[config.mk]
export PLATFORM = asap7
export DESIGN_NAME = mips_mc_ctrl
export DESIGN_NICKNAME = d
export VERILOG_FILES = /design/src/rtl/mips_mc_ctrl.sv
export SDC_FILE = /design/constraint.sdc
export NUM_CORES = 1
export LEC_CHECK = 0
export BUFFER_PORTS_ARGS = -buffer_cell BUFx2_ASAP7_75t_R
export CORE_MARGIN = 2
export CORE_UTILIZATION = 49
export CORNER = TC
export CTS_CLUSTER_DIAMETER = 40
export DETAILED_ROUTE_END_ITERATION = 16
export MAX_ROUTING_LAYER = M5
export PLACE_DENSITY_LB_ADDON = 0.1
export SYNTH_ARGS = -nofsm -noshare
export SYNTH_HDL_FRONTEND = slang
export SYNTH_SLANG_ARGS = --single-unit
[constraint.sdc]
# times in ps, capacitances in fF
create_clock -name i_clk -period 280 [get_ports i_clk]
set_input_delay 42 -clock i_clk [delete_from_list [all_inputs] [get_ports i_clk]]
set_output_delay 42 -clock i_clk [all_outputs]
set_load 10 [all_outputs]
[src/rtl/mips_mc_ctrl.sv]
// Multicycle MIPS main control FSM: sequences fetch/decode/execute/memory/writeback and drives all datapath selects, strobes and alu_op.
// Latency: outputs are combinational from the state register (FETCH ir_write/pc_write also follow i_mem_ready); illegal_op/mem_timeout are one-cycle registered pulses.
// Backpressure: FETCH, MEMRD and MEMWR hold until i_mem_ready; a watchdog aborts to FETCH after TIMEOUT_CYCLES wait cycles (0 disables it).
//
// Ports: i_clk, i_rst_n (async active-low), i_opcode (IR[31:26], sampled in DECODE), i_mem_ready;
//        strobes o_pc_write/o_branch/o_ir_write/o_mem_read/o_mem_write/o_reg_write (forced 0 in reset);
//        selects o_iord/o_mem_to_reg/o_reg_dst/o_alu_src_a/o_alu_src_b/o_pc_source; o_alu_op;
//        pulses o_illegal_op/o_mem_timeout; o_state for debug.
// Optional feature: define MIPS_MC_JUMP_EN to build the JUMP state; otherwise opcode 000010 is illegal.
module mips_mc_ctrl #(
    parameter int unsigned TIMEOUT_CYCLES = 255
) (
    input  logic       i_clk,
    input  logic       i_rst_n,
    input  logic [5:0] i_opcode,
    input  logic       i_mem_ready,
    output logic       o_pc_write,
    output logic       o_branch,
    output logic       o_ir_write,
    output logic       o_mem_read,
    output logic       o_mem_write,
    output logic       o_reg_write,
    output logic       o_iord,
    output logic       o_mem_to_reg,
    output logic       o_reg_dst,
    output logic       o_alu_src_a,
    output logic [1:0] o_alu_src_b,
    output logic [1:0] o_pc_source,
    output logic [1:0] o_alu_op,
    output logic       o_illegal_op,
    output logic       o_mem_timeout,
    output logic [3:0] o_state
);

    typedef enum logic [3:0] {
        S_FETCH  = 4'd0,
        S_DECODE = 4'd1,
        S_MEMADR = 4'd2,
        S_MEMRD  = 4'd3,
        S_MEMWB  = 4'd4,
        S_MEMWR  = 4'd5,
        S_EXEC   = 4'd6,
        S_ALUWB  = 4'd7,
        S_BRANCH = 4'd8,
        S_ADDIEX = 4'd9,
        S_ADDIWB = 4'd10,
        S_JUMP   = 4'd11
    } state_t;

    localparam logic [5:0] OP_RTYPE = 6'b000000;
    localparam logic [5:0] OP_BEQ   = 6'b000100;
    localparam logic [5:0] OP_ADDI  = 6'b001000;
    localparam logic [5:0] OP_LW    = 6'b100011;
    localparam logic [5:0] OP_SW    = 6'b101011;
`ifdef MIPS_MC_JUMP_EN
    localparam logic [5:0] OP_J     = 6'b000010;
`endif

    // Abort fires on the cycle whose wait would make the count reach TIMEOUT_CYCLES.
    localparam logic [7:0] WD_LAST = 8'(TIMEOUT_CYCLES - 1);
    localparam bit         WD_EN   = (TIMEOUT_CYCLES != 0);

    state_t     r_state;
    logic [7:0] r_cnt;
    logic       r_is_sw;
    logic       r_illegal;
    logic       r_timeout;

    state_t     w_next;
    logic       w_wait;
    logic       w_abort;
    logic       w_illegal;
    logic       w_pcw, w_br, w_irw, w_mr, w_mw, w_rw;
    logic       w_iord, w_m2r, w_rdst, w_asa;
    logic [1:0] w_asb, w_psrc, w_aop;

    always_comb begin
        w_next    = r_state;
        w_wait    = 1'b0;
        w_illegal = 1'b0;
        w_pcw     = 1'b0;
        w_br      = 1'b0;
        w_irw     = 1'b0;
        w_mr      = 1'b0;
        w_mw      = 1'b0;
        w_rw      = 1'b0;
        w_iord    = 1'b0;
        w_m2r     = 1'b0;
        w_rdst    = 1'b0;
        w_asa     = 1'b0;
        w_asb     = 2'b00;
        w_psrc    = 2'b00;
        w_aop     = 2'b00;
        case (r_state)
            S_FETCH: begin
                w_mr   = 1'b1;
                w_asb  = 2'b01;
                w_irw  = i_mem_ready;
                w_pcw  = i_mem_ready;
                w_wait = 1'b1;
                if (i_mem_ready) w_next = S_DECODE;
            end
            S_DECODE: begin
                w_asb = 2'b11;
                case (i_opcode)
                    OP_LW, OP_SW: w_next = S_MEMADR;
                    OP_RTYPE:     w_next = S_EXEC;
                    OP_BEQ:       w_next = S_BRANCH;
                    OP_ADDI:      w_next = S_ADDIEX;
`ifdef MIPS_MC_JUMP_EN
                    OP_J:         w_next = S_JUMP;
`endif
                    default: begin
                        w_next    = S_FETCH;
                        w_illegal = 1'b1;
                    end
                endcase
            end
            S_MEMADR: begin
                w_asa  = 1'b1;
                w_asb  = 2'b10;
                w_next = r_is_sw ? S_MEMWR : S_MEMRD;
            end
            S_MEMRD: begin
                w_iord = 1'b1;
                w_mr   = 1'b1;
                w_wait = 1'b1;
                if (i_mem_ready) w_next = S_MEMWB;
            end
            S_MEMWB: begin
                w_m2r  = 1'b1;
                w_rw   = 1'b1;
                w_next = S_FETCH;
            end
            S_MEMWR: begin
                w_iord = 1'b1;
                w_mw   = 1'b1;
                w_wait = 1'b1;
                if (i_mem_ready) w_next = S_FETCH;
            end
            S_EXEC: begin
                w_asa  = 1'b1;
                w_aop  = 2'b10;
                w_next = S_ALUWB;
            end
            S_ALUWB: begin
                w_rdst = 1'b1;
                w_rw   = 1'b1;
                w_next = S_FETCH;
            end
            S_BRANCH: begin
                w_asa  = 1'b1;
                w_aop  = 2'b01;
                w_psrc = 2'b01;
                w_br   = 1'b1;
                w_next = S_FETCH;
            end
            S_ADDIEX: begin
                w_asa  = 1'b1;
                w_asb  = 2'b10;
                w_next = S_ADDIWB;
            end
            S_ADDIWB: begin
                w_rw   = 1'b1;
                w_next = S_FETCH;
            end
`ifdef MIPS_MC_JUMP_EN
            S_JUMP: begin
                w_psrc = 2'b10;
                w_pcw  = 1'b1;
                w_next = S_FETCH;
            end
`endif
            default: w_next = S_FETCH;
        endcase

        // Ready on the limit cycle wins because the abort requires !i_mem_ready.
        w_abort = WD_EN && w_wait && !i_mem_ready && (r_cnt == WD_LAST);
        if (w_abort) w_next = S_FETCH;
    end

    always_ff @(posedge i_clk or negedge i_rst_n) begin
        if (!i_rst_n) begin
            r_state   <= S_FETCH;
            r_cnt     <= 8'd0;
            r_is_sw   <= 1'b0;
            r_illegal <= 1'b0;
            r_timeout <= 1'b0;
        end else begin
            r_state   <= w_next;
            r_illegal <= w_illegal;
            r_timeout <= w_abort;
            if (r_state == S_DECODE) r_is_sw <= (i_opcode == OP_SW);
            // Any state change (or a FETCH self-abort) is an entry: restart the wait count.
            if (w_abort || (w_next != r_state))
                r_cnt <= 8'd0;
            else if (w_wait && !i_mem_ready && (r_cnt != 8'hFF))
                r_cnt <= r_cnt + 8'd1;
        end
    end

    // Strobes are squashed while reset is held; selects already show FETCH values then.
    assign o_pc_write    = w_pcw & i_rst_n;
    assign o_branch      = w_br  & i_rst_n;
    assign o_ir_write    = w_irw & i_rst_n;
    assign o_mem_read    = w_mr  & i_rst_n;
    assign o_mem_write   = w_mw  & i_rst_n;
    assign o_reg_write   = w_rw  & i_rst_n;
    assign o_iord        = w_iord;
    assign o_mem_to_reg  = w_m2r;
    assign o_reg_dst     = w_rdst;
    assign o_alu_src_a   = w_asa;
    assign o_alu_src_b   = w_asb;
    assign o_pc_source   = w_psrc;
    assign o_alu_op      = w_aop;
    assign o_illegal_op  = r_illegal;
    assign o_mem_timeout = r_timeout;
    assign o_state       = r_state;

endmodule
==> qor.txt, run 1 <==
Worst Path Required = 309 ps
CTS tree = done
Final ANT Viol Nets = 0
Hold Vio Cnt, Final = 0
dpl cell area = 23.5 sq um
largest family of logic cells by synthesized area = simple AND/OR/NAND/NOR gates
CTS buffer count = 3
Critical path origin = o_state[2]
Avg WL per Cell = 1.89 um
Total Power = 0.477 mW
clock latency on the worst-skew pair = 45 ps
CP top delay family = simple AND/OR/NAND/NOR gates
simple-gate portion of the synthesized area = 29.9%
Synth area leader = DFFASRHQNx1
Crit Path Category = reg -> reg
Synth area leaders = DFFASRHQNx1, AND3x1, AND2x2, BUFx2, OA211x2
Total GRT Usage = 7.40%
asr flop ratio synth = 100%
PortBufs = 29
mapped cell area = 17.2 sq um
RR Startpoint = o_state[2]
fin util = 83.3%
CP max stage cell = DFFASRHQNx1
Initial Util = 52.0%
hpwl dp = 341 um
post-route cell area = 27.5 sq um
P_leak = 31.3 nW
Critical Path Stages = 8
Via density = 6.32
Final Max Tran Viols = 0
share of layout cells above drive strength 1 = 55.2%
Max IR drop VDD = 15.4 mV
Synth Flop Type = DFFASRHQNx1
post-synthesis sequential area ratio = 33.1%
syn avg cell area = 0.121 sq um
r2r setup slk = -31 ps
Post-route DRC = 0
unrepaired setup endpoints after global routing = yes
Fin Clk Skew = 3.33 ps
fmax = 3.22 GHz
Tmin final = 311 ps
DR pass1 iterations = 4
Placement Rows = 21
largest net degree at the start of global routing = 17
post-synthesis adder-cell area fraction = 0%
Placed Cells incl. Taps = 248
first-pass GRT wire length = 736 um
CTS max path bufs = 2
Max-cap violations = 0
Buf+Inv Stages, Crit Path = 2
Setup TNS Final = -346 ps
Worst Setup EP = r_cnt[7]
Final nets = 233
# setup viols final = 21
CTS Root Buffer Type = BUFx2
final cell count without fillers = 265
CTS Sinks = 15
FF-to-FF path depth = 8
number of distinct library cells after synthesis = 26
Die Y = 9.92 um
CP peak stage delay = 76 ps
Worst slew margin = 80.5%
worst path arrival time = 340 ps
drt total wl = 502 um
clk slew on worst S/H paths = 30 ps
DIE AREA = 98.4 sq um
Seq cells post-synth = 15
initial drt markers = 20
Synth top area share = 33.1%
XOR/XNOR Fraction of Synth Area = 3.73%
Critical Path Fanout Max = 4
Tightest Hold Check Type = in -> async
Syn. warnings = 1
violations in the final reports = setup timing
core box area = 33.1 sq um
compound-gate portion of the synthesized area = 23.1%
# diodes = 0
kind of start point of the critical path = flip-flop
Worst-Margin Slew = 62.5 ps
crit path cell chain = BUFx3 > XOR2x2 > AOI21x1 > BUFx6f > NOR3x2 > AND4x2 > AND3x1 > OA21x2
crit end category = flip-flop
final worst slack = -30.5 ps
total gr overflow = 0
number of top-level pins = 31
vias in the first global route = 1609
Die Span X = 9.92 um
Placer Congestion = 0.584
worst r2r dst = r_cnt[7]
PwrDens = 17300 mW/mm^2
CTS HTree Levels = 1
fin crit share = 111%
Via Count = 1674
status = finished with violations
Mapped Cells = 142
area grow syn2layout = 60.2%
## logic make-up after synthesis
| logic type | after synthesis |
|---|---|
| compound gates | 35 |
| xor+xnor | 4 |
| buf+inv | 30 |
| flops | 15 |
| other cells | 2 |
| simple gates | 56 |
## where the power goes
group / internal (mW) / total (mW) / switching, mW
Combinational: 0.189 / 0.382 / 0.193
Clock: 0.0128 / 0.0358 / 0.0230
Sequential: 0.0523 / 0.0600 / 0.00770
## registers in the layout (all words and copies together), names as in the netlist
register and cells:
r_cnt 8, o_state 4, o_illegal_op 1, o_mem_timeout 1, r_is_sw 1
## cell usage after synthesis (all sizes together) (2+ instances only)
library cell / count
AND3: 22
AOI21: 4
AND2: 10
NOR2: 6
OA21: 8
DFFASRHQN: 15
OA211: 7
AND4: 7
AO21: 8
OR3: 7
INV: 18
OAI21: 3
XNOR2: 3
AO32: 2
BUF: 12
OA31: 2
## worst min-delay path by stage
| stage | slack, ps | cells after the start | from | endpoint |
|---|---|---|---|---|
| final | 13 | 2 | i_rst_n | o_mem_timeout |
| after global routing | 15 | 2 | i_rst_n | r_cnt[0] |
| after CTS | 14 | 2 | i_rst_n | o_state[0] |
| after detailed placement | 68 | 2 | i_rst_n | o_mem_timeout |
| after global placement | 68 | 2 | i_rst_n | o_mem_timeout |
| after floorplan | 21 | 0 | i_rst_n | o_illegal_op |
## layer usage
layer	vias to the layer above	GRT usage (%)	wire length, um
M7	-	-	0
M6	0	-	0
M5	0	1.33	18
M4	19	2.09	37
M3	98	12.7	269
M2	920	11.2	176
M1	637	-	-
## metrics by stage
step	hold WS [ps]	setup WS, ps
detailed placement	68.3	-16.3
global route	15.2	-36.1
floorplan	20.8	-22.2
finish	12.8	-30.5
CTS	14.1	-22.4
global placement	67.8	-12.5
## layout by cell type (no fill, tap or decap), types with 5 or more instances in the layout
master | netlist | final
BUFx3 | 0 | 32
BUFx6f | 0 | 29
AND3x1 | 22 | 19
BUFx2 | 12 | 15
DFFASRHQNx1 | 15 | 15
TIEHIx1 | 1 | 15
INVx1 | 17 | 14
OA21x2 | 8 | 8
AO21x1 | 8 | 8
OR3x1 | 7 | 7
OA211x2 | 7 | 7
AND2x2 | 10 | 6
NOR2x1 | 6 | 5
## final cells by class
class	instances	area [sq um]
clock buffers	3	0.219
clock inverters	1	0.0875
fillers	139	5.53
inverters	18	0.889
multi-input cells	95	10.5
flip-flops and latches	15	5.69
well taps	42	1.22
tie cells	16	0.700
repair buffers	75	8.28
## what timing repair did
item,4_1_cts,5_1_grt
pin swaps,16,14
hold buffers,0,0
endpoints found under the setup margin,22,24
setup buffers,12,1
gates resized for setup,63,18
No activity file was read; power rests on OpenSTA's default activity.
==> inputs of run 2 (changes only) <==
==> config.mk (replaced) <==
export PLATFORM = asap7
export DESIGN_NAME = mips_mc_ctrl
export DESIGN_NICKNAME = d
export VERILOG_FILES = /design/src/rtl/mips_mc_ctrl.sv
export SDC_FILE = /design/constraint.sdc
export NUM_CORES = 1
export LEC_CHECK = 0
export CORE_MARGIN = 2
export CORE_UTILIZATION = 55
export CORNER = TC
export CTS_CLUSTER_DIAMETER = 40
export DETAILED_ROUTE_END_ITERATION = 16
export DONT_BUFFER_PORTS = 1
export MAX_ROUTING_LAYER = M5
export PLACE_DENSITY_LB_ADDON = 0.1
export RECOVER_POWER = 100
export SYNTH_ARGS = -nofsm -noshare
export SYNTH_HDL_FRONTEND = slang
export SYNTH_SLANG_ARGS = --single-unit
==> run 2 against run 1 <==
Net effect: the flow still finishes with violations (setup timing); die area decreased by 6.6%; power decreased by 7.5%; via count shrank 2.3%; utilization is 2.7 points higher; highest routed layer unchanged; sequential power fell by 0.7%; combinational power down 9.4%.
==> qor.txt, run 2 (synthesis results as in run 1) <==
largest net degree at the start of global routing = 16 (was 17)
drt total wl = 481 um (was 502 um)
Worst Hold Launch = i_opcode[3]
DIE AREA = 92.0 sq um (was 98.4 sq um)
Die Span X = 9.59 um (was 9.92 um)
Tightest Hold Check Type = in -> reg (was in -> async)
Final nets = 213 (was 233)
Largest Register = r_cnt (unchanged)
Initial Util = 57.8% (was 52.0%)
Hold Vio Cnt, Final = 0 (unchanged)
FILL cells = 119 (was 139)
fin util = 86.0% (was 83.3%)
CTS Sinks = 15 (unchanged)
P_leak = 28.8 nW (was 31.3 nW)
CTS buffer count = 3 (unchanged)
P_int = 0.227 mW (was 0.254 mW)
Critical path origin = o_state[2] (unchanged)
PwrDens = 17200 mW/mm^2 (was 17300 mW/mm^2)
worst r2r dst = r_cnt[1] (was r_cnt[7])
CP max stage cell = DFFASRHQNx1 (unchanged)
Final ANT Viol Nets = 0 (unchanged)
Critical Path Fanout Max = 5 (was 4)
fmax = 3.11 GHz (was 3.22 GHz)
Seq pwr share = 13.5% (was 12.6%)
r2r setup slk = -37 ps (was -31 ps)
Final Max Tran Viols = 0 (unchanged)
CTS tree = done (unchanged)
CTS Root Buffer Type = BUFx2 (unchanged)
first-pass GRT wire length = 694 um (was 736 um)
Worst slew margin = 69.9% (was 80.5%)
Fin Clk Skew = 4.34 ps (was 3.33 ps)
Total Power = 0.441 mW (was 0.477 mW)
number of top-level pins = 31 (unchanged)
share of layout cells above drive strength 1 = 50.2% (was 55.2%)
PortBufs = 0 (was 29)
Worst-Margin Slew = 96.4 ps (was 62.5 ps)
Placer Congestion = 0.580 (was 0.584)
area grow syn2layout = 48.9% (was 60.2%)
multi-input logic area = 10.2 sq um (was 10.5 sq um)
net switching power = 0.215 mW (was 0.223 mW)
unrepaired setup endpoints after global routing = yes (unchanged)
core box area = 29.7 sq um (was 33.1 sq um)
Die Y = 9.59 um (was 9.92 um)
crit end category = output port (was flip-flop)
status = finished with violations (unchanged)
Comb power frac = 78.3% (was 79.9%)
violations in the final reports = setup timing (unchanged)
Total GRT Usage = 7.65% (was 7.40%)
CP peak stage delay = 71 ps (was 76 ps)
# setup viols final = 25 (was 21)
Max IR drop VDD = 10.0 mV (was 15.4 mV)
vias in the first global route = 1456 (was 1609)
Tmin final = 321 ps (was 311 ps)
Hold Path Cell Cnt = 2
kind of start point of the critical path = flip-flop (unchanged)
sequential cell area = 5.69 sq um (unchanged)
initial drt markers = 14 (was 20)
Worst Setup EP = o_reg_write (was r_cnt[7])
# diodes = 0 (unchanged)
clk slew on worst S/H paths = 32 ps (was 30 ps)
total gr overflow = 0 (unchanged)
DR pass1 iterations = 3 (was 4)
CP dominant cell by count = OA21x2
Crit Path Category = reg -> out (was reg -> reg)
hpwl dp = 309 um (was 341 um)
Via Count = 1635 (was 1674)
Clock Power Share = 8.2% (was 7.5%)
crit path cell chain = BUFx3 > BUFx6f > INVx4 > BUFx12f > AND3x1 > OA21x2 > OA21x2 (was BUFx3 > XOR2x2 > AOI21x1 > BUFx6f > NOR3x2 > AND4x2 > AND3x1 > OA21x2)
hold_ws = 8.55 ps (was 12.8 ps)
Avg WL per Cell = 1.98 um (was 1.89 um)
Via density = 6.73 (was 6.32)
fin crit share = 115% (was 111%)
CTS max path bufs = 2 (unchanged)
Max-cap violations = 0 (unchanged)
most common cell after layout, fill and taps aside = BUFx3 (unchanged)
Post-route DRC = 0 (unchanged)
final worst slack = -41.2 ps (was -30.5 ps)
clock latency on the worst-skew pair = 46 ps (was 45 ps)
most frequent cells in the layout = BUFx3, AND3x1, BUFx6f (was BUFx3, BUFx6f, AND3x1)
Placement Rows = 20 (was 21)
FF-to-FF path depth = 8 (unchanged)
max reg flops = 8 (unchanged)
Sw Share = 48.7% (was 46.8%)
CTS HTree Levels = 1 (unchanged)
Worst Path Required = 238 ps (was 309 ps)
worst path arrival time = 279 ps (was 340 ps)
RR Startpoint = o_state[2] (unchanged)
## run 2: cell types whose count changed in the layout (fill, tap and decap cells not counted), sizes merged
cell  delta
BUF     -20
## run 2: final cells by class
type / instances / share of cell area [%]
timing repair buffer: 55 / 25.9
sequential: 15 / 22.2
tie: 16 / 2.74
clock buffer: 3 / 0.855
tap: 40 / 4.56
inverter: 18 / 3.48
multi-input combinational: 95 / 39.9
clock inverter: 1 / 0.342
## run 2: per-stage QoR
| stage | std cells | cell area [sq um] | TNS (ps) | setup WS, ps |
|---|---|---|---|---|
| 2_1_floorplan | 156 | 18.0 | -143 | -22.2 |
| 3_3_place_gp | 220 | 21.8 | -25.6 | -11.2 |
| 3_5_place_dp | 220 | 21.8 | -71.7 | -18.5 |
| 4_1_cts | 236 | 24.4 | -310 | -31.4 |
| 5_1_grt | 243 | 25.6 | -703 | -47.3 |
| 6_report | 243 | 25.6 | -581 | -41.2 |
## run 2: what timing repair did
action                     CTS  global route
setup endpoints to repair   21            22
gates resized for setup     28             8
pin swaps                   16             9
hold endpoints to repair    15             0
setup buffers               10             7
hold buffers                 2             0
## run 2: how the worst min path moves through the flow
stage                    to  slack [ps]
4_1_cts             r_is_sw           9
2_1_floorplan  o_illegal_op          21
5_1_grt             r_is_sw           5
6_report            r_is_sw           9
3_5_place_dp       r_cnt[2]          21
3_3_place_gp       r_cnt[2]          21
## run 2: metal layers
layer / global-route usage, % / vias to the layer above / routed length (um) / share of wire, %
M1: - / 598 / - / -
M7: - / - / 0 / 0
M3: 12.4 / 120 / 248 / 52
M6: - / 0 / 0 / 0
M5: 1.32 / 0 / 16 / 3.3
M4: 3.33 / 21 / 58 / 12
M2: 11.4 / 896 / 157 / 33
## run 2: worst max-delay path: cells and delay by family (launching register included)
family	cells	cell delay [ps]
simple gates	1	26
buf+inv	4	71
compound gates	2	62
flops	1	71
## run 2: power by group through the flow
stage	sequential, mW	clock, mW	combinational [mW]
after floorplan	0.0613	0	0.210
after global placement	0.0602	0	0.269
after detailed placement	0.0604	0	0.271
after CTS	0.0590	0.0353	0.317
after global routing	0.0600	0.0384	0.354
final	0.0596	0.0360	0.346
==> inputs of run 3 (changes only) <==
--- a/config.mk
+++ b/config.mk
@@ -11,9 +11,9 @@
 export CTS_CLUSTER_DIAMETER = 40
 export DETAILED_ROUTE_END_ITERATION = 16
 export DONT_BUFFER_PORTS = 1
-export MAX_ROUTING_LAYER = M5
 export PLACE_DENSITY_LB_ADDON = 0.1
 export RECOVER_POWER = 100
+export REMOVE_ABC_BUFFERS = 1
 export SYNTH_ARGS = -nofsm -noshare
 export SYNTH_HDL_FRONTEND = slang
 export SYNTH_SLANG_ARGS = --single-unit
==> constraint.sdc (replaced) <==
# times in ps, capacitances in fF
create_clock -name i_clk -period 280 [get_ports i_clk]
set_input_delay 42 -clock i_clk [delete_from_list [all_inputs] [get_ports i_clk]]
set_output_delay 42 -clock i_clk [all_outputs]
set_load 0.5 [all_outputs]
==> run 3 against run 2 <==
Net effect: the flow still finishes with violations (setup timing); via count decreased by 9.2%; power decreased by 32%; global-route usage decreased by 2.4 points; critical path type unchanged; largest cell class unchanged.
==> qor.txt, run 3 (synthesis results as in run 1) <==
most frequent cells in the layout = BUFx3, AND3x1, INVx1 (was BUFx3, AND3x1, BUFx6f)
P_leak = 21.7 nW (was 28.8 nW)
hold_ws = 11.1 ps (was 8.55 ps)
Max-cap violations = 0 (unchanged)
clock latency on the worst-skew pair = 43 ps (was 46 ps)
Die Span X = 9.59 um (unchanged)
clk slew on worst S/H paths = 27 ps (was 32 ps)
fin crit share = 106% (was 115%)
CTS Root Buffer Type = BUFx2 (unchanged)
r2r setup slk = -17 ps (was -37 ps)
fin util = 75.5% (was 86.0%)
FF-to-FF path depth = 6 (was 8)
Critical Path Stages = 6 (was 7)
Via density = 6.51 (was 6.73)
CP dominant cell by count = OA21x2 (unchanged)
Final nets = 198 (was 213)
CP top delay family = flip-flops (was buffers and inverters)
Post-route DRC = 0 (unchanged)
CTS Sinks = 15 (unchanged)
CTS tree = done (unchanged)
crit path cell chain = INVx1 > BUFx3 > BUFx6f > AND3x1 > OA21x2 > OA21x2 (was BUFx3 > BUFx6f > INVx4 > BUFx12f > AND3x1 > OA21x2 > OA21x2)
Fin Clk Skew = 3.43 ps (was 4.34 ps)
Via Count = 1485 (was 1635)
Final Max Tran Viols = 0 (unchanged)
CTS max path bufs = 2 (unchanged)
fmax = 3.37 GHz (was 3.11 GHz)
Tmin final = 297 ps (was 321 ps)
drt total wl = 390 um (was 481 um)
first-pass GRT wire length = 608 um (was 694 um)
status = finished with violations (unchanged)
Max IR drop VDD = 7.35 mV (was 10.0 mV)
Hold Path End = r_is_sw (unchanged)
# setup viols final = 15 (was 25)
CTS buffer count = 3 (unchanged)
# diodes = 0 (unchanged)
Final ANT Viol Nets = 0 (unchanged)
Critical Path Fanout Max = 7 (was 5)
worst r2r dst = r_cnt[1] (unchanged)
number of top-level pins = 31 (unchanged)
CTS HTree Levels = 1 (unchanged)
most common cell after layout, fill and taps aside = BUFx3 (unchanged)
CP peak stage delay = 84 ps (was 71 ps)
final worst slack = -16.6 ps (was -41.2 ps)
Worst Hold Launch = i_opcode[3] (unchanged)
Hold Vio Cnt, Final = 0 (unchanged)
max reg flops = 8 (unchanged)
Buf+Inv Stages, Crit Path = 3 (was 4)
Placement Rows = 20 (unchanged)
FILL cells = 156 (was 119)
kind of start point of the critical path = flip-flop (unchanged)
Total GRT Usage = 5.25% (was 7.65%)
CP max stage cell = DFFASRHQNx1 (unchanged)
core box area = 29.7 sq um (unchanged)
largest net degree at the start of global routing = 16 (unchanged)
Tightest Hold Check Type = in -> reg (unchanged)
total gr overflow = 0 (unchanged)
hpwl dp = 300 um (was 309 um)
PwrDens = 13400 mW/mm^2 (was 17200 mW/mm^2)
DR pass1 iterations = 2 (was 3)
Crit Path Category = reg -> out (unchanged)
PortBufs = 0 (unchanged)
violations in the final reports = setup timing (unchanged)
Die Y = 9.59 um (unchanged)
Hold Path Cell Cnt = 2 (unchanged)
Largest Register = r_cnt (unchanged)
Avg WL per Cell = 1.71 um (was 1.98 um)
DIE AREA = 92.0 sq um (unchanged)
Worst-Margin Slew = 65.4 ps (was 96.4 ps)
area grow syn2layout = 30.7% (was 48.9%)
vias in the first global route = 1314 (was 1456)
Placer Congestion = 0.532 (was 0.580)
unrepaired setup endpoints after global routing = yes (unchanged)
worst path arrival time = 255 ps (was 279 ps)
Worst Path Required = 238 ps (about the same)
Total Power = 0.302 mW (was 0.441 mW)
RR Startpoint = o_state[1] (was o_state[2])
Initial Util = 57.8% (unchanged)
share of layout cells above drive strength 1 = 42.0% (was 50.2%)
crit end category = output port (unchanged)
Worst slew margin = 79.5% (was 69.9%)
initial drt markers = 13 (was 14)
## run 3: cell count changes in the layout (fill, tap and decap cells not counted), moves of 2 or more
cell / before / now
AND3x1: 18 / 21
AND3x4: 2 / 0
AND4x1: 3 / 6
AND4x2: 4 / 1
BUFx12f: 5 / 0
BUFx2: 5 / 12
BUFx3: 31 / 24
BUFx6f: 16 / 7
INVx1: 15 / 17
INVx4: 3 / 0
## run 3: final cells by class
cell class                 instances  area [sq um]  share of cell area [%]
inverter                          18         0.846                    3.76
clock buffer                       4         0.423                    1.88
timing repair buffer              40          3.78                    16.8
tap                               40          1.17                    5.19
sequential                        15          5.69                    25.3
multi-input combinational         95          9.87                    43.9
tie                               16         0.700                    3.11
## run 3: report_power, final
group,switching (mW),internal (mW),total [mW]
combinational,0.0916,0.104,0.196
clock,0.0207,0.0259,0.0466
sequential,0.00712,0.0523,0.0595
total,0.119,0.182,0.302
## run 3: metal layers
metal	part of all wire (%)	vias to the layer above	global-route usage [%]	wire length, um
M1	-	568	-	-
M2	33	805	10.4	130
M3	51	86	10.9	199
M4	12	26	2.79	47
M5	3.3	0	1.50	13
M6	0	0	0	0
M7	0	-	0	0
## run 3: stage by stage
step | area (sq um) | setup TNS (ps) | setup WS, ps | std cells
final | 22.5 | -139 | -16.6 | 228
after global routing | 22.5 | -272 | -26.1 | 228
after CTS | 22.3 | -109 | -16.5 | 226
after detailed placement | 20.7 | -95.9 | -15.9 | 213
after global placement | 20.7 | -74.2 | -13.1 | 213
after floorplan | 16.9 | -724 | -91.9 | 144
## run 3: worst max-delay path by stage
stage	from	to
final	o_state[2]	o_reg_write
after detailed placement	o_state[2]	r_cnt[1]
after global routing	o_state[2]	o_reg_write
after CTS	o_state[2]	o_reg_write
after floorplan	o_state[0]	r_cnt[1]
after global placement	o_state[2]	r_cnt[1]
## run 3: what timing repair did
item / in CTS / in global routing
pin swaps: 11 / 6
gates resized for setup: 10 / 6
hold endpoints to repair: 15 / 0
setup buffers: 7 / 2
endpoints found under the setup margin: 17 / 17
hold buffers: 2 / 0
